$ cat src/rtl/render_pkg.sv
// Shared state encoding, game-status codes, screen geometry and colours for block_renderer.
// BLOCK_RENDERER_HUD_EN adds the HUD state to the state enum.
package render_pkg;

`ifdef BLOCK_RENDERER_HUD_EN
  typedef enum logic [2:0] {ST_IDLE, ST_ERASE, ST_DRAW, ST_HUD, ST_CLEAR, ST_DONE} state_t;
`else
  typedef enum logic [2:0] {ST_IDLE, ST_ERASE, ST_DRAW, ST_CLEAR, ST_DONE} state_t;
`endif

  localparam logic [1:0] GS_START   = 2'b00;
  localparam logic [1:0] GS_PLAYING = 2'b01;
  localparam logic [1:0] GS_OVER    = 2'b10;

  localparam int SCR_W = 160;
  localparam int SCR_H = 120;

  localparam logic [2:0] BG_COL    = 3'b000;
  localparam logic [2:0] BLOCK_COL = 3'b110;
  localparam logic [2:0] OVER_COL  = 3'b100;
  localparam logic [2:0] HUD_COL   = 3'b010;

  localparam int HUD_W = 60;
  localparam int HUD_H = 2;

  // The reserved code behaves exactly like START.
  function automatic logic [1:0] norm_status(input logic [1:0] s);
    return (s == 2'b11) ? GS_START : s;
  endfunction

endpackage

$ cat src/rtl/rect_scanner.sv
// Row-major rectangle sweep: col runs fastest, last flags the final cell.
// Shared by every sweeping state of block_renderer.
module rect_scanner #(
  parameter int CW = 8,
  parameter int RW = 7
) (
  input  logic          clk,
  input  logic          resetn,
  input  logic          start,
  input  logic          abort,
  input  logic [CW-1:0] width,
  input  logic [RW-1:0] height,
  output logic [CW-1:0] col,
  output logic [RW-1:0] row,
  output logic          active,
  output logic          last
);

  logic [CW-1:0] width_reg;
  logic [RW-1:0] height_reg;
  logic          col_end;

  assign col_end = (col == width_reg - CW'(1));
  assign last    = active && col_end && (row == height_reg - RW'(1));

  always_ff @(posedge clk) begin
    if (!resetn) begin
      col        <= '0;
      row        <= '0;
      active     <= 1'b0;
      width_reg  <= '0;
      height_reg <= '0;
    end else if (start) begin
      col        <= '0;
      row        <= '0;
      active     <= 1'b1;
      width_reg  <= width;
      height_reg <= height;
    end else if (abort || last) begin
      col    <= '0;
      row    <= '0;
      active <= 1'b0;
    end else if (active) begin
      if (col_end) begin
        col <= '0;
        row <= row + RW'(1);
      end else begin
        col <= col + CW'(1);
      end
    end
  end

endmodule

$ cat src/rtl/block_renderer.sv
// Turns block position/status into single-pixel frame-buffer writes (erase, draw, full clear).
// Define BLOCK_RENDERER_HUD_EN to add a score bar sweep after each draw.
module block_renderer
  import render_pkg::*;
#(
  parameter int         BLOCK_W      = 16,
  parameter int         BLOCK_H      = 8,
  parameter int         SCREEN_W     = SCR_W,
  parameter int         SCREEN_H     = SCR_H,
  parameter logic [2:0] BG_COLOUR    = BG_COL,
  parameter logic [2:0] BLOCK_COLOUR = BLOCK_COL,
  parameter logic [2:0] OVER_COLOUR  = OVER_COL
) (
  input  logic       clk,
  input  logic       resetn,
  input  logic       sync,
  input  logic [7:0] x,
  input  logic [7:0] prev_x,
  input  logic [6:0] y,
  input  logic [3:0] score,
  input  logic [1:0] game_status,
  output logic [7:0] vga_x,
  output logic [6:0] vga_y,
  output logic [2:0] colour,
  output logic       plot,
  output logic       busy,
  output logic       done
);

  state_t     state_reg;
  state_t     sweep_next;
  logic [1:0] status_reg;
  logic [1:0] status_now;
  logic       pending_reg;
  logic [7:0] x_reg;
  logic [7:0] prev_x_reg;
  logic [6:0] y_reg;
  logic [2:0] clear_colour_reg;

  logic       status_edge;
  logic       sync_ok;
  logic       accept;

  logic       scan_start;
  logic       scan_abort;
  logic [7:0] scan_w;
  logic [6:0] scan_h;
  logic [7:0] scan_col;
  logic [6:0] scan_row;
  logic       scan_active;
  logic       scan_last;

  logic [7:0] base_x;
  logic [6:0] base_y;
  logic [8:0] px_col;
  logic [7:0] px_row;
  logic [2:0] px_colour;
  logic       px_active;
  logic       px_in_view;

  assign status_now  = norm_status(game_status);
  assign status_edge = (status_now != status_reg) &&
                       (status_now == GS_PLAYING || status_now == GS_OVER);
  assign sync_ok     = sync && (status_now == GS_PLAYING);
  assign accept      = (state_reg == ST_IDLE) && (sync || pending_reg) && (status_now == GS_PLAYING);

`ifndef BLOCK_RENDERER_HUD_EN
  logic unused_score;
  assign unused_score = ^score;
`endif

  rect_scanner #(.CW(8), .RW(7)) u_scan (
    .clk    (clk),
    .resetn (resetn),
    .start  (scan_start),
    .abort  (scan_abort),
    .width  (scan_w),
    .height (scan_h),
    .col    (scan_col),
    .row    (scan_row),
    .active (scan_active),
    .last   (scan_last)
  );

  // Scanner reload: a status edge always wins, otherwise chain sweeps back-to-back.
  always_comb begin
    scan_start = 1'b0;
    scan_abort = 1'b0;
    scan_w     = 8'(BLOCK_W);
    scan_h     = 7'(BLOCK_H);
    sweep_next = ST_DONE;
    if (status_edge) begin
      scan_start = 1'b1;
      scan_w     = 8'(SCREEN_W);
      scan_h     = 7'(SCREEN_H);
    end else begin
      case (state_reg)
        ST_IDLE:  scan_start = accept;
        ST_ERASE: begin
          sweep_next = ST_DRAW;
          scan_start = scan_last;
        end
`ifdef BLOCK_RENDERER_HUD_EN
        ST_DRAW: begin
          sweep_next = ST_HUD;
          scan_start = scan_last;
          scan_w     = 8'(HUD_W);
          scan_h     = 7'(HUD_H);
        end
`endif
        default: sweep_next = ST_DONE;
      endcase
      if ((state_reg == ST_IDLE || state_reg == ST_DONE) && !scan_start)
        scan_abort = 1'b1;
    end
  end

  always_comb begin
    base_x    = x_reg;
    base_y    = y_reg;
    px_colour = BLOCK_COLOUR;
    px_active = 1'b0;
    case (state_reg)
      ST_ERASE: begin
        base_x    = prev_x_reg;
        px_colour = BG_COLOUR;
        px_active = scan_active;
      end
      ST_DRAW: px_active = scan_active;
`ifdef BLOCK_RENDERER_HUD_EN
      ST_HUD: begin
        base_x    = '0;
        base_y    = '0;
        px_colour = ({1'b0, scan_col} < {3'b000, score, 2'b00}) ? HUD_COL : BG_COLOUR;
        px_active = scan_active;
      end
`endif
      ST_CLEAR: begin
        base_x    = '0;
        base_y    = '0;
        px_colour = clear_colour_reg;
        px_active = scan_active;
      end
      default: px_active = 1'b0;
    endcase
  end

  // Widened sums so blocks hanging off the right or bottom edge clip instead of wrapping.
  assign px_col     = {1'b0, base_x} + {1'b0, scan_col};
  assign px_row     = {1'b0, base_y} + {1'b0, scan_row};
  assign px_in_view = (px_col < 9'(SCREEN_W)) && (px_row < 8'(SCREEN_H));

  always_ff @(posedge clk) begin
    if (!resetn) begin
      state_reg        <= ST_IDLE;
      status_reg       <= GS_START;
      pending_reg      <= 1'b0;
      x_reg            <= '0;
      prev_x_reg       <= '0;
      y_reg            <= '0;
      clear_colour_reg <= BG_COLOUR;
      vga_x            <= '0;
      vga_y            <= '0;
      colour           <= '0;
      plot             <= 1'b0;
      busy             <= 1'b0;
      done             <= 1'b0;
    end else begin
      status_reg <= status_now;
      plot       <= 1'b0;
      done       <= 1'b0;
      if (px_active) begin
        vga_x  <= px_col[7:0];
        vga_y  <= px_row[6:0];
        colour <= px_colour;
        plot   <= px_in_view;
      end
      if (status_edge) begin
        state_reg        <= ST_CLEAR;
        busy             <= 1'b1;
        pending_reg      <= 1'b0;
        plot             <= 1'b0;
        clear_colour_reg <= (status_now == GS_OVER) ? OVER_COLOUR : BG_COLOUR;
      end else begin
        case (state_reg)
          ST_IDLE: begin
            pending_reg <= 1'b0;
            if (accept) begin
              x_reg      <= x;
              prev_x_reg <= prev_x;
              y_reg      <= y;
              busy       <= 1'b1;
              state_reg  <= (prev_x == x) ? ST_DRAW : ST_ERASE;
            end
          end
          ST_CLEAR: begin
            if (scan_last) begin
              state_reg <= ST_IDLE;
              busy      <= 1'b0;
            end
          end
          // First DONE cycle shows the final pixel, second carries the done pulse.
          ST_DONE: begin
            if (sync_ok) pending_reg <= 1'b1;
            if (!done) begin
              done <= 1'b1;
            end else begin
              state_reg <= ST_IDLE;
              busy      <= 1'b0;
            end
          end
          default: begin
            if (sync_ok) pending_reg <= 1'b1;
            if (scan_last) state_reg <= sweep_next;
          end
        endcase
      end
    end
  end

endmodule

$ cat config.mk
export PLATFORM = ihp-sg13g2
export DESIGN_NAME = block_renderer
export DESIGN_NICKNAME = d
export VERILOG_FILES = /design/src/rtl/render_pkg.sv /design/src/rtl/rect_scanner.sv /design/src/rtl/block_renderer.sv
export SDC_FILE = /design/constraint.sdc
export NUM_CORES = 1
export LEC_CHECK = 0
export BUFFER_PORTS_ARGS = -buffer_cell sg13g2_buf_2
export CAP_MARGIN = 20
export CELL_PAD_IN_SITES_DETAIL_PLACEMENT = 1
export CELL_PAD_IN_SITES_GLOBAL_PLACEMENT = 1
export CORE_MARGIN = 25
export CORE_UTILIZATION = 47
export DETAILED_ROUTE_END_ITERATION = 10
export GPL_ROUTABILITY_DRIVEN = 0
export GPL_TIMING_DRIVEN = 0
export PLACE_DENSITY_LB_ADDON = 0.12
export SYNTH_ARGS = -nofsm -noshare
export SYNTH_HDL_FRONTEND = slang
export SYNTH_SLANG_ARGS = --single-unit
$ cat constraint.sdc
create_clock -name clk -period 2.1 [get_ports clk]
set_input_delay 0 -clock clk [delete_from_list [all_inputs] [get_ports clk]]
set_output_delay 0 -clock clk [all_outputs]
set_load 0.02 [all_outputs]
# After elaboration in Yosys (flattened, before gate mapping)
# Index checks and enable logic that the tools add are counted.
[word_totals]
ff_bits = 84
input_bits = 32
word_cells = 111
[classes]
muxes = 32
n_reduce_logical = 30
magnitude_cmp = 2
bitwise = 5
eq_ne = 17
add_sub_neg = 6
[ops]
columns = ["cell", "count"]
rows = [
  ["two-way mux 3 bit", 6],
  ["equality test 8 bit", 2],
  ["two-way mux 8 bit", 2],
  ["one-hot mux 8 bit (2 select lines)", 1],
  ["two-way mux 7 bit", 2],
  ["two-way mux 1 bit", 13],
  ["AND reduction 4 bit", 3],
  ["OR reduction 3 bit", 4],
  ["adder 8 x 8 -> 9 bit", 1],
  ["less-than comparator 9 x 8 -> 1 bit, second input constant", 1],
  ["!= test 3 bit, second input constant", 3],
  ["one-hot mux 3 bit (3 select lines)", 1],
  ["adder 7 x 7 -> 8 bit", 1],
  ["adder 8 x 1 -> 8 bit, second input constant", 1],
  ["logical AND 1 bit", 8],
  ["less-than comparator 8 x 7 -> 1 bit, second input constant", 1],
  ["nonzero test 4 bit", 2],
  ["subtractor 8 x 1 -> 8 bit, second input constant", 1],
  ["adder 7 x 1 -> 7 bit, second input constant", 1],
  ["equality test 7 bit", 1],
  ["subtractor 7 x 1 -> 7 bit, second input constant", 1],
  ["equality test 3 x 2 -> 1 bit, second input constant", 2],
  ["two-way mux 2 bit", 3],
  ["!= test 2 bit, second input constant", 3],
  ["other kinds (17)", 28],
]

# Depth between registers and ports, before layout
# Gate-level depths: netlist of the first run.
[logic_depth]
ltp_word = 13
depth_mapped = 12
depth_no_buf = 8

# Modules after synthesis
# Synthesis of the first run repeated with hierarchy kept, for this count alone.
[unflattened]
cells_unflattened = 599
hier_area_um2 = 9324.0
[modules_own_cells]
columns = ["module", "cells_each", "area_per_inst_um2", "instances"]
rows = [
  ["block_renderer", 392, 6029.1, 1],
  ["rect_scanner", 207, 3295.0, 1],
]

# Worst setup path after synthesis of the first run
# Ideal clock, no wire load.
[synth_path]
path_type = "register to register"
from = "register state_reg[0]"
to = "register vga_x[7]"
slack_ns = 0.464
synth_period_minus_slack_ns = 1.636
stages_incl_launch_ff = 11
t_arrival_ns = 1.516
t_required_ns = 1.980
cell_sequence = "dfrbpq_1 buf_16 nor2b_2 buf_8 mux2_2 a22oi_1 a221oi_1 or4_1 a22oi_1 or4_1 and4_1"
[synth_between]
elab_chain_cells = 3
[synth_rtl]
columns = ["element", "line", "source"]
rows = [
  ["start, declared", "block_renderer.sv:30", "state_t state_reg;"],
  ["start signal, assigned", "block_renderer.sv:193", "state_reg <= (prev_x == x) ? ST_DRAW : ST_ERASE;"],
  ["start signal, assigned", "block_renderer.sv:214", "if (scan_last) state_reg <= sweep_next;"],
  ["equality test 3 x 2 -> 1 bit / equality test 3 x 1 -> 1 bit (equally long branches)", "block_renderer.sv:123", "case (state_reg)"],
  ["one-hot mux 8 bit (2 select lines) / OR reduction 3 bit (equally long branches)", "n/a", ""],
  ["adder 8 x 8 -> 9 bit / two-way mux 1 bit (equally long branches)", "block_renderer.sv:149, block_renderer.sv:123", ""],
  ["end signal, assigned", "block_renderer.sv:173", "vga_x <= px_col[7:0];"],
  ["end, declared", "block_renderer.sv:22", "output logic [7:0] vga_x,"],
]
# Several ways; a longest one is shown, not always the timed one.
# A chain may end at the register's enable or synchronous reset.

# Worst setup path in the final report of the first run
# Same ends and word-level chain as after synthesis.

==> reports/metrics.csv, run 1 <==
stage,metric,value,unit
placement,dp.final_hpwl,14800,microns
cells_and_area,num_antenna_cells,0,
grt,grt_max_degree,17,
placement,pre_cts_slack,-141,ps
placement,post_dp_cell_area,9320,sq um
setup_path,r2r_setup_slack,120,ps
setup_path,worst_setup_path_end_kind,flip-flop,
logic_synthesis,syn_area,8220,sq um
logic_synthesis,ys_types,40,
clock_tree,clk_latency,340,ps
logic_synthesis,synth.avg_cell_area,15.5,sq um
logic_synthesis,ys_ff_latch,69,
sta,setup_viol,0,
floorplan,row_count,34,
setup_path,crit_chain,buf_16 > buf_2 > nor2b_2 > buf_8 > mux2_2 > buf_4 > buf_2 > nand2b_1 > a221oi_1 > or4_1 > a22oi_1 > or4_1 > and4_1,
detailed_routing,detail_route.vias_per_cell,5.67,
logic_synthesis,synth_top_cell_area_share,0.411,
grt,grt_pass1_vias,4335,
sta,maxSlewViolCount,0,
setup_path,max_stage_delay,220,ps
floorplan,taps,0,
setup_path,reg2reg_from,state_reg[0],
setup_path,reg2regPathDepth,13,
floorplan,fp.coreArea,16900,sq um
setup_path,critPathLaunchType,flip-flop,
floorplan,io_pins,53,
power_and_ir_drop,ir_drop,5060,uV
logic_synthesis,synthTopCellsByArea,"dfrbpq_1 (41%), mux2_1 (6.6%), nor2_1 (4.8%)",
clock_tree,cts_buffer_depth,2,
status,violations,fanout limit,
sta,period_share,0.943,
cells_and_area,area_growth_syn_to_layout,25.1,%
floorplan,die_height,182,microns
floorplan,design.die.area,33200,sq um
detailed_routing,drt-pass1-iter-count,4,
sta,max_freq,0.505,GHz
cells_and_area,fin_cells,728,
detailed_routing,post_drt_wl_per_cell,26.6,microns
sta,setup_tns,0,ps
detailed_routing,drt_iter0_drc,268,
setup_path,critPathRequiredTime,2320,ps
grt,grtUsageTotal,0.0802,
grt,grt_first_pass_wirelength,30200,microns
logic_synthesis,synth_top_area_cell,dfrbpq_1,
sta,tightest_slew,279,ps
min_path,hold_end,vga_x[4],
detailed_routing,antenna_left,0,
grt,antenna_found_initial,0,
setup_path,path_class,reg -> reg,
min_path,worstHoldPathCells,4,
cells_and_area,fin_area,10300,sq um
setup_path,critPathMaxFanout,8,
detailed_routing,wl,19300,microns
placement,numPortBuffers,47,
clock_tree,h-tree-depth,4,
min_path,hold_class,in -> reg,
detailed_routing,vias,4126,
clock_tree,cts_inserted_buffers,17,
sta,skew,4.24,ps
floorplan,fp.dieW,182,microns
clock_tree,cts_tree,built,
sta,hold_viol_final,0,
clock_tree,root_buffer,buf_4,
sta,drv_fanout,1,
power_and_ir_drop,p_leak,400,nW
setup_path,timing.rr.end,vga_x[7],
grt,grt.overflow.total,0,
placement,placedCellCount,669,
logic_synthesis,synth_cells,530,
cells_and_area,fin_nets,751,
floorplan,start_util,0.487,
cells_and_area,drive_above_1_share,0.151,
clock_tree,cts.sinks,69,
power_and_ir_drop,power_density,307,nW/um^2
logic_synthesis,ys_seq_area_frac,0.411,
sta,finalCriticalPeriod,1980,ps
logic_synthesis,synthFlopType,dfrbpq_1,
detailed_routing,post-route-drc-count,0,
job,drv_cap,0,
sta,rsz0062_at_grt,no,
sta,relSlewSlack,0.889,
min_path,holdCritStartpoint,resetn,
status,status,"complete, but fails checks",
logic_synthesis,synth_warnings,1,
sta,setup_slack,120,ps
setup_path,cp.arrival,2200,ps
setup_path,cp_slowest_cell,a221oi_1,
clock_tree,clk_pin_slew_worst_paths,40,ps
[worst max-delay path by stage]
stage | depth (start not counted) | endpoint | start | slack [ps]
2_1_floorplan | 10 | vga_x[7] | state_reg[0] | 460
3_3_place_gp | 10 | vga_x[7] | state_reg[0] | 320
3_5_place_dp | 13 | vga_x[7] | state_reg[0] | -140
4_1_cts | 13 | vga_x[7] | state_reg[0] | 3
5_1_grt | 13 | vga_x[7] | state_reg[0] | 20
6_report | 13 | vga_x[7] | state_reg[0] | 120
[per-layer routing]
metal,up-vias,track usage,wire (microns)
Metal4,0,0.000536,442
Metal5,-,0,0
Metal3,76,0.119,8060
Metal1,2160,-,-
Metal2,1890,0.212,10800
[critical path: cells and delay by family (launching register included)]
kind                   cells  cell delay (ps)
flip-flops                 1              200
AO/OA/AOI/OAI              2              330
buffers and inverters      5              460
multiplexers               1              180
AND/OR/NAND/NOR            5              680
[kinds of logic (layout without fill, tap and decap cells)]
logic type      after synthesis  after routing  share of synthesized area
simple gates                231            231                      0.252
compound gates               82             82                      0.102
flops                        69             69                      0.411
buf+inv                      67            197                     0.0770
xor+xnor                     44             44                     0.0777
mux                          35             35                     0.0783
other cells                   2             70                    0.00176
[synthesized netlist by cell type (6+ instances only)]
master	number
dfrbpq_1	69
a221oi_1	9
mux2_1	30
and2_1	42
nor2_1	54
nand3_1	17
buf_4	7
o21ai_1	26
buf_2	9
a21o_1	6
xnor2_1	24
buf_1	23
a21oi_1	28
nor3_1	15
xor2_1	20
nand2_1	36
a22oi_1	12
nand3b_1	6
inv_1	22
nor2b_1	14
nand2b_1	14
[power breakdown]
part           switching, mW  internal (mW)
Sequential            0.0158           1.83
Combinational          0.166          0.157
Clock                  0.401          0.590
[cells in the final DEF (no fill, tap or decap), types with 6 or more instances in the layout]
| cell | netlist | routed |
|---|---|---|
| nand3b_1 | 6 | 6 |
| a21oi_1 | 28 | 28 |
| buf_4 | 7 | 9 |
| nand2_1 | 36 | 36 |
| buf_2 | 9 | 64 |
| a21o_1 | 6 | 6 |
| dfrbpq_1 | 69 | 68 |
| xor2_1 | 20 | 20 |
| dlygate4sd3_1 | 0 | 29 |
| a221oi_1 | 9 | 9 |
| xnor2_1 | 24 | 24 |
| buf_8 | 5 | 21 |
| nor3_1 | 15 | 15 |
| o21ai_1 | 26 | 26 |
| tiehi | 1 | 69 |
| and2_1 | 42 | 42 |
| inv_1 | 22 | 33 |
| nand3_1 | 17 | 17 |
| nor2b_1 | 14 | 14 |
| mux2_2 | 5 | 6 |
| mux2_1 | 30 | 29 |
| a22oi_1 | 12 | 12 |
| nor2_1 | 54 | 53 |
| buf_1 | 23 | 40 |
| nand2b_1 | 14 | 14 |
[per-stage QoR]
step / hold slack (ps) / power (mW) / utilization
2_1_floorplan: 98.7 / 2.05 / -
3_3_place_gp: 184 / 2.13 / 0.541
3_5_place_dp: 189 / 2.14 / 0.551
4_1_cts: 263 / 3.18 / 0.607
5_1_grt: 287 / 3.27 / 0.609
6_report: 285 / 3.16 / 0.609
[repair_timing]
action	in CTS	in global routing
endpoints found under the setup margin	12	20
setup buffers	0	2
pin swaps	1	4
endpoints found under the hold margin	36	0
gates cloned	0	0
hold buffers	29	0
gates resized for setup	5	8
[area by class of cell]
cell class / instances / area (sq um)
clock inverters: 11 / 59.9
inverters: 22 / 120
flip-flops and latches: 69 / 3380
clock buffers: 17 / 392
tie cells: 70 / 508
fillers: 1147 / 6620
repair buffers: 102 / 1110
plain buffers: 45 / 513
multi-input cells: 392 / 4200
No activity file was read; power rests on OpenSTA's default activity.
==> run 2: changes to the inputs <==
- ABC_AREA: not set -> 1
- CORE_UTILIZATION: 47 -> 46
- GPL_TIMING_DRIVEN: 0 -> not set
==> reports/metrics.csv, run 2 <==
stage,metric,value,unit,change
power_and_ir_drop,p_int,2.82,mW,+9.5%
clock_tree,cts_inserted_buffers,17,,unchanged
cells_and_area,num_antenna_cells,0,,unchanged
status,violations,fanout limit,,
detailed_routing,drt_iter0_drc,168,,-37%
clock_tree,cts_buffer_depth,2,,unchanged
detailed_routing,antenna_left,0,,unchanged
setup_path,critPathLaunchType,flip-flop,,
power_and_ir_drop,p_seq_frac,0.559,,-0.025
sta,maxSlewViolCount,0,,unchanged
min_path,hold_class,in -> reg,,
logic_synthesis,ys_types,30,,-25%
detailed_routing,vias,3493,,-15%
sta,setup_tns,0,ps,unchanged
floorplan,io_pins,53,,unchanged
floorplan,taps,0,,unchanged
detailed_routing,wl_metal2,8830,microns,-19%
cells_and_area,n_fill_cell,1026,,-11%
logic_synthesis,synth_cells,472,,-11%
setup_path,reg2regPathDepth,10,,-3
detailed_routing,post-route-drc-count,0,,unchanged
floorplan,start_util,0.469,,-0.0176
logic_synthesis,ys_ff_latch,69,,unchanged
cells_and_area,fin_nets,668,,-11%
power_and_ir_drop,power_density,421,nW/um^2,+37%
clock_tree,root_buffer,buf_4,,
logic_synthesis,synthFlopType,dfrbpq_1,,
clock_tree,clk_latency,340,ps,about the same
grt,antenna_found_initial,0,,unchanged
status,status,"complete, but fails checks",,
sta,skew,3.53,ps,-0.706 ps
floorplan,design.die.area,29800,sq um,-10%
sta,hold_viol_final,0,,unchanged
power_and_ir_drop,comb_power_share,0.177,,+0.075
power_and_ir_drop,switchingPower,0.882,mW,+51%
power_and_ir_drop,finalPower,3.70,mW,+17%
placement,numPortBuffers,47,,unchanged
setup_path,critPathMaxFanout,8,,unchanged
logic_synthesis,synth_top_area_cell,dfrbpq_1,,
clock_tree,cts.sinks,69,,unchanged
cells_and_area,layout_common_cells,"dfrbpq_1 (69), tiehi (69), inv_1 (68)",,
cells_and_area,drive_above_1_share,0.132,,-0.0193
detailed_routing,drt-pass1-iter-count,4,,unchanged
clock_tree,h-tree-depth,4,,unchanged
setup_path,critPathRequiredTime,2320,ps,about the same
logic_synthesis,synth_warnings,1,,unchanged
logic_synthesis,syn_area,6920,sq um,-16%
setup_path,cp.arrival,2100,ps,-100 ps
sta,max_freq,0.531,GHz,+5.1%
grt,grt_pass1_vias,3697,,-15%
floorplan,fp.dieW,173,microns,-5.3%
sta,period_share,0.897,,-0.0462
logic_synthesis,synth_top_cell_area_share,0.489,,+0.0777
grt,grt_max_degree,17,,unchanged
logic_synthesis,post-synth-top-count-cell,dfrbpq_1,,
sta,setup_viol,0,,unchanged
clock_tree,cts_tree,built,,
detailed_routing,wl_metal4,151,microns,-66%
logic_synthesis,synth.avg_cell_area,14.7,sq um,-5.6%
grt,grt.overflow.total,0,,unchanged
sta,tightest_slew,265,ps,-14.4 ps
power_and_ir_drop,swShare,0.238,,+0.0535
logic_synthesis,synthTopCellsByArea,"dfrbpq_1 (49%), a21oi_1 (8.0%), o21ai_1 (7.2%)",,
min_path,worstHoldPathCells,4,,unchanged
floorplan,row_count,32,,-5.9%
setup_path,worst_setup_path_end_kind,flip-flop,,
cells_and_area,fin_cells,645,,-11%
grt,grtUsageTotal,0.0728,,-0.00745
sta,rsz0062_at_grt,no,,
sta,finalCriticalPeriod,1880,ps,-96.9 ps
logic_synthesis,synth_common_cells,"dfrbpq_1 (69), a21oi_1 (61), inv_1 (57), o21ai_1 (55), nand2_1 (45)",,
placement,placedCellCount,584,,-13%
floorplan,die_height,173,microns,-5.3%
detailed_routing,detail_route.vias_per_cell,5.42,,-4.4%
power_and_ir_drop,p_leak,350,nW,-12%
placement,pre_cts_slack,185,ps,+326 ps
placement,dp.final_hpwl,11400,microns,-23%
power_and_ir_drop,clockPowerShare,0.264,,-0.050
sta,drv_fanout,1,,unchanged
detailed_routing,post_drt_wl_per_cell,23.7,microns,-11%
job,drv_cap,0,,unchanged
setup_path,path_class,reg -> reg,,
detailed_routing,wl,15300,microns,-21%
detailed_routing,wl_metal3,6330,microns,-21%
sta,setup_slack,216,ps,+96.9 ps
cells_and_area,area_growth_syn_to_layout,27.1,%,
sta,relSlewSlack,0.894,,+0.00573
logic_synthesis,ys_seq_area_frac,0.489,,+0.0777
clock_tree,clk_pin_slew_worst_paths,30,ps,about the same
power_and_ir_drop,ir_drop,6130,uV,+21%
floorplan,fp.coreArea,14700,sq um,-13%
grt,grt_first_pass_wirelength,24400,microns,-19%
==> run 2: cell types whose count changed in the layout (fill, tap and decap cells not counted), moves of 8 or more <==
| cell | delta |
|---|---|
| a21oi_1 | +33 |
| a221oi_1 | -8 |
| and2_1 | -41 |
| buf_1 | -20 |
| buf_2 | -15 |
| inv_1 | +35 |
| mux2_1 | -29 |
| nand2_1 | +8 |
| nand2_2 | +11 |
| nor2_1 | -24 |
| nor3_1 | +8 |
| o21ai_1 | +29 |
| xor2_1 | -18 |
==> run 2: metal layers <==
metal   vias to the layer above  global-route usage  part of all wire
Metal1                     1880                   -                 -
Metal2                     1584               0.196              0.58
Metal3                       29               0.105              0.41
Metal4                        0                   0            0.0099
Metal5                        -                   0                 0
==> run 2: timing repair <==
action / CTS / global route
endpoints found under the hold margin: 29 / 0
setup endpoints to repair: 0 / 4
hold buffers: 31 / 0
setup buffers: 0 / 2
resized for setup: 0 / 2
==> run 2: path summary, 6_finish.rpt <==
check / from / end / slack, ps
setup reg to reg: state_reg[1] / y_reg[5] / 220
setup / recovery: state_reg[1] / y_reg[5] / 220
hold reg to reg: x_reg[4] / x_reg[4] / 290
hold / removal: game_status[1] / clear_colour_reg[2] / 250
==> run 2: critical path: stages (launching register included) <==
cell and delay [ps]:
dfrbpq_1 260, nor2_2 130, inv_1 110, nor2_1 160
inv_1 80, nor2_1 100, nand2_2 150, buf_1 180
o21ai_1 140, dlygate4sd3_1 410, a21oi_1 30
==> run 2: metrics by stage <==
stage / hold slack, ps / area, sq um / util
after global placement: 179 / 7800 / 0.529
after global routing: 252 / 8790 / 0.596
after CTS: 238 / 8760 / 0.594
after floorplan: 98.7 / 7410 / -
final: 253 / 8790 / 0.596
after detailed placement: 192 / 7800 / 0.529
==> run 2: cells by family after synthesis <==
family          after synthesis  share of synthesized area
simple gates                164                      0.203
buf+inv                      83                     0.0771
flops                        69                      0.489
compound gates              126                      0.170
xor+xnor                     28                     0.0588
other cells                   2                    0.00210
==> run 2: area by class of cell <==
cell class	count	area (sq um)	area share
flip-flops and latches	69	3380	0.385
tie cells	70	508	0.0578
clock buffers	17	392	0.0446
inverters	58	328	0.0374
clock inverters	11	59.9	0.00681
multi-input cells	318	3000	0.341
repair buffers	102	1120	0.128
==> run 2: power by group through the flow <==
stage                     Clock, mW  Combinational, mW  Sequential, mW
after floorplan                   0              0.378            2.10
after global placement            0              0.592            2.08
after detailed placement          0              0.605            2.08
after CTS                      1.00              0.647            2.07
after global routing           1.06              0.736            2.08
final                         0.977              0.657            2.07
==> run 3: changes to the inputs <==
- CORE_UTILIZATION: 46 -> 40
- clock period: 2.1 -> 2.3 ns (I/O delays scaled with it)
==> reports/metrics.csv, run 3 (synthesis results as in run 2) <==
stage,metric,value,unit,change
grt,grtUsageTotal,0.0630,,-0.00977
setup_path,r2r_setup_slack,340,ps,+120 ps
sta,setup_viol,0,,unchanged
detailed_routing,post-route-drc-count,0,,unchanged
setup_path,cp_slowest_cell,nand3_1,,
sta,skew,4.89,ps,+1.36 ps
power_and_ir_drop,swShare,0.239,,+0.000713
power_and_ir_drop,comb_power_share,0.174,,-0.003
sta,hold_viol_final,0,,unchanged
sta,period_share,0.854,,-0.0427
cells_and_area,post-route-util,0.521,,-0.0751
setup_path,critPathMaxFanout,7,,-1
sta,setup_tns,0,ps,unchanged
cells_and_area,seqCellArea,3380,sq um,unchanged
detailed_routing,post_drt_wl_per_cell,23.1,microns,-2.9%
setup_path,critPathRequiredTime,2510,ps,+190 ps
floorplan,row_count,34,,+6.3%
power_and_ir_drop,p_int,2.57,mW,-8.9%
power_and_ir_drop,ir_drop,3530,uV,-42%
setup_path,crit_top_cell,nand2_1,,
cells_and_area,layout_common_cells,"dfrbpq_1 (69), tiehi (69), inv_1 (68)",,
detailed_routing,detail_route.vias_per_cell,5.31,,-2.0%
sta,max_freq,0.509,GHz,-4.1%
detailed_routing,drt-pass1-iter-count,4,,unchanged
clock_tree,clk_pin_slew_worst_paths,30,ps,about the same
clock_tree,clk_latency,330,ps,about the same
detailed_routing,wl,14900,microns,-2.9%
min_path,hold_end,pending_reg,,
cells_and_area,fin_nets,668,,unchanged
setup_path,reg2reg_from,state_reg[1],,
placement,numPortBuffers,47,,unchanged
floorplan,fp.dieW,181,microns,+5.1%
power_and_ir_drop,p_leak,485,nW,+39%
sta,tightest_slew,362,ps,+97.4 ps
job,drv_cap,0,,unchanged
cells_and_area,multi_input_area,2990,sq um,-0.24%
clock_tree,root_buffer,buf_4,,
clock_tree,cts_tree,built,,
power_and_ir_drop,power_density,385,nW/um^2,-8.7%
detailed_routing,wl_metal3,6270,microns,-1.1%
placement,dp.final_hpwl,11700,microns,+2.5%
clock_tree,h-tree-depth,4,,unchanged
sta,finalCriticalPeriod,1960,ps,+81.2 ps
min_path,worstHoldPathCells,3,,-1
sta,maxSlewViolCount,0,,unchanged
cells_and_area,drive_above_1_share,0.122,,-0.00930
floorplan,die_height,181,microns,+5.1%
grt,antenna_found_initial,0,,unchanged
detailed_routing,wl_metal2,8410,microns,-4.7%
grt,grt_max_degree,17,,unchanged
clock_tree,cts_resized,0,,unchanged
setup_path,max_stage_delay,330,ps,-80 ps
clock_tree,cts_inserted_buffers,17,,unchanged
setup_path,timing.rr.end,plot,,
clock_tree,cts_buffer_depth,2,,unchanged
clock_tree,cts_hold_buf,32,,+3.2%
power_and_ir_drop,clockPowerShare,0.268,,+0.004
grt,grt.overflow.total,0,,unchanged
cells_and_area,n_fill_cell,1195,,+16%
clock_tree,cts.sinks,69,,unchanged
setup_path,reg2regPathDepth,17,,+7
cells_and_area,num_antenna_cells,0,,unchanged
detailed_routing,wl_metal4,198,microns,+31%
status,violations,fanout limit,,
floorplan,taps,0,,unchanged
sta,rsz0062_at_grt,no,,
grt,grt_pass1_vias,3745,,+1.3%
power_and_ir_drop,p_seq_frac,0.558,,about the same
setup_path,worst_setup_path_end_kind,flip-flop,,
setup_path,crit_chain,nand3_1 > buf_1 > nand3_1 > o21ai_1 > nand2_1 > nand2_1 > nand2_1 > nand2_1 > nand2_1 > nand2_1 > nand2_1 > nand2_1 > nand2b_1 > nand2_1 > a21oi_1 > nand2_1 > a21oi_2,,
cells_and_area,area_growth_syn_to_layout,26.8,%,
sta,drv_fanout,1,,unchanged
setup_path,cp.arrival,2180,ps,+80 ps
floorplan,io_pins,53,,unchanged
sta,relSlewSlack,0.856,,-0.0389
power_and_ir_drop,switchingPower,0.806,mW,-8.6%
grt,grt_first_pass_wirelength,24100,microns,-1.2%
floorplan,fp.coreArea,16800,sq um,+14%
min_path,holdCritStartpoint,resetn,,
floorplan,start_util,0.411,,-0.0583
status,status,"complete, but fails checks",,
min_path,hold_class,in -> reg,,
setup_path,critPathLaunchType,flip-flop,,
floorplan,design.die.area,32900,sq um,+11%
detailed_routing,drt_iter0_drc,203,,+21%
detailed_routing,antenna_left,0,,unchanged
detailed_routing,vias,3422,,-2.0%
setup_path,path_class,reg -> reg,,
clock_tree,cts_setup_buffers,0,,unchanged
[run 3: changes by cell type in the layout (fill, tap and decap cells not counted), sizes merged]
cell         change
dlygate4sd3      +1
buf              -1
[run 3: how the worst max path moves through the flow]
stage / startpoint / slack [ps] / cells after the start / endpoint
global placement: state_reg[1] / 370 / 17 / plot
global route: state_reg[1] / 90 / 10 / y_reg[5]
floorplan: state_reg[2] / 780 / 17 / plot
detailed placement: state_reg[1] / 290 / 17 / plot
finish: state_reg[1] / 340 / 17 / plot
CTS: state_reg[1] / 280 / 17 / plot
[run 3: final cells by class]
cell class | instances | share of cell area
tie cells | 70 | 0.0579
clock inverters | 11 | 0.00683
repair buffers | 102 | 0.127
multi-input cells | 318 | 0.341
flip-flops and latches | 69 | 0.385
inverters | 58 | 0.0374
clock buffers | 17 | 0.0447
[run 3: critical path: cells and delay by family, from the launching register on]
family | cells | cell delay, ps
compound gates | 3 | 250
buf+inv | 1 | 210
flops | 1 | 270
simple gates | 13 | 1120
[run 3: per-layer routing]
metal | share of wire | vias up | global-route usage
Metal5 | 0 | - | 0
Metal4 | 0.013 | 0 | 0
Metal3 | 0.42 | 35 | 0.0971
Metal2 | 0.57 | 1508 | 0.162
Metal1 | - | 1879 | -
[run 3: stage by stage]
stage	setup WS, ps	cell area, sq um	std cells	total power, mW	hold WS [ps]
floorplan	785	7410	540	2.27	98.7
global placement	374	7800	585	2.44	182
detailed placement	293	7800	585	2.46	186
CTS	282	8770	645	3.41	27.0
global route	91.6	8770	645	3.55	45.0
finish	335	8770	645	3.38	16.8
[run 3: power by group through the flow]
stage / combinational, mW / clock [mW] / sequential [mW]
after CTS: 0.595 / 0.927 / 1.89
after floorplan: 0.346 / 0 / 1.92
after detailed placement: 0.558 / 0 / 1.90
after global placement: 0.542 / 0 / 1.90
after global routing: 0.663 / 0.986 / 1.90
final: 0.587 / 0.904 / 1.88
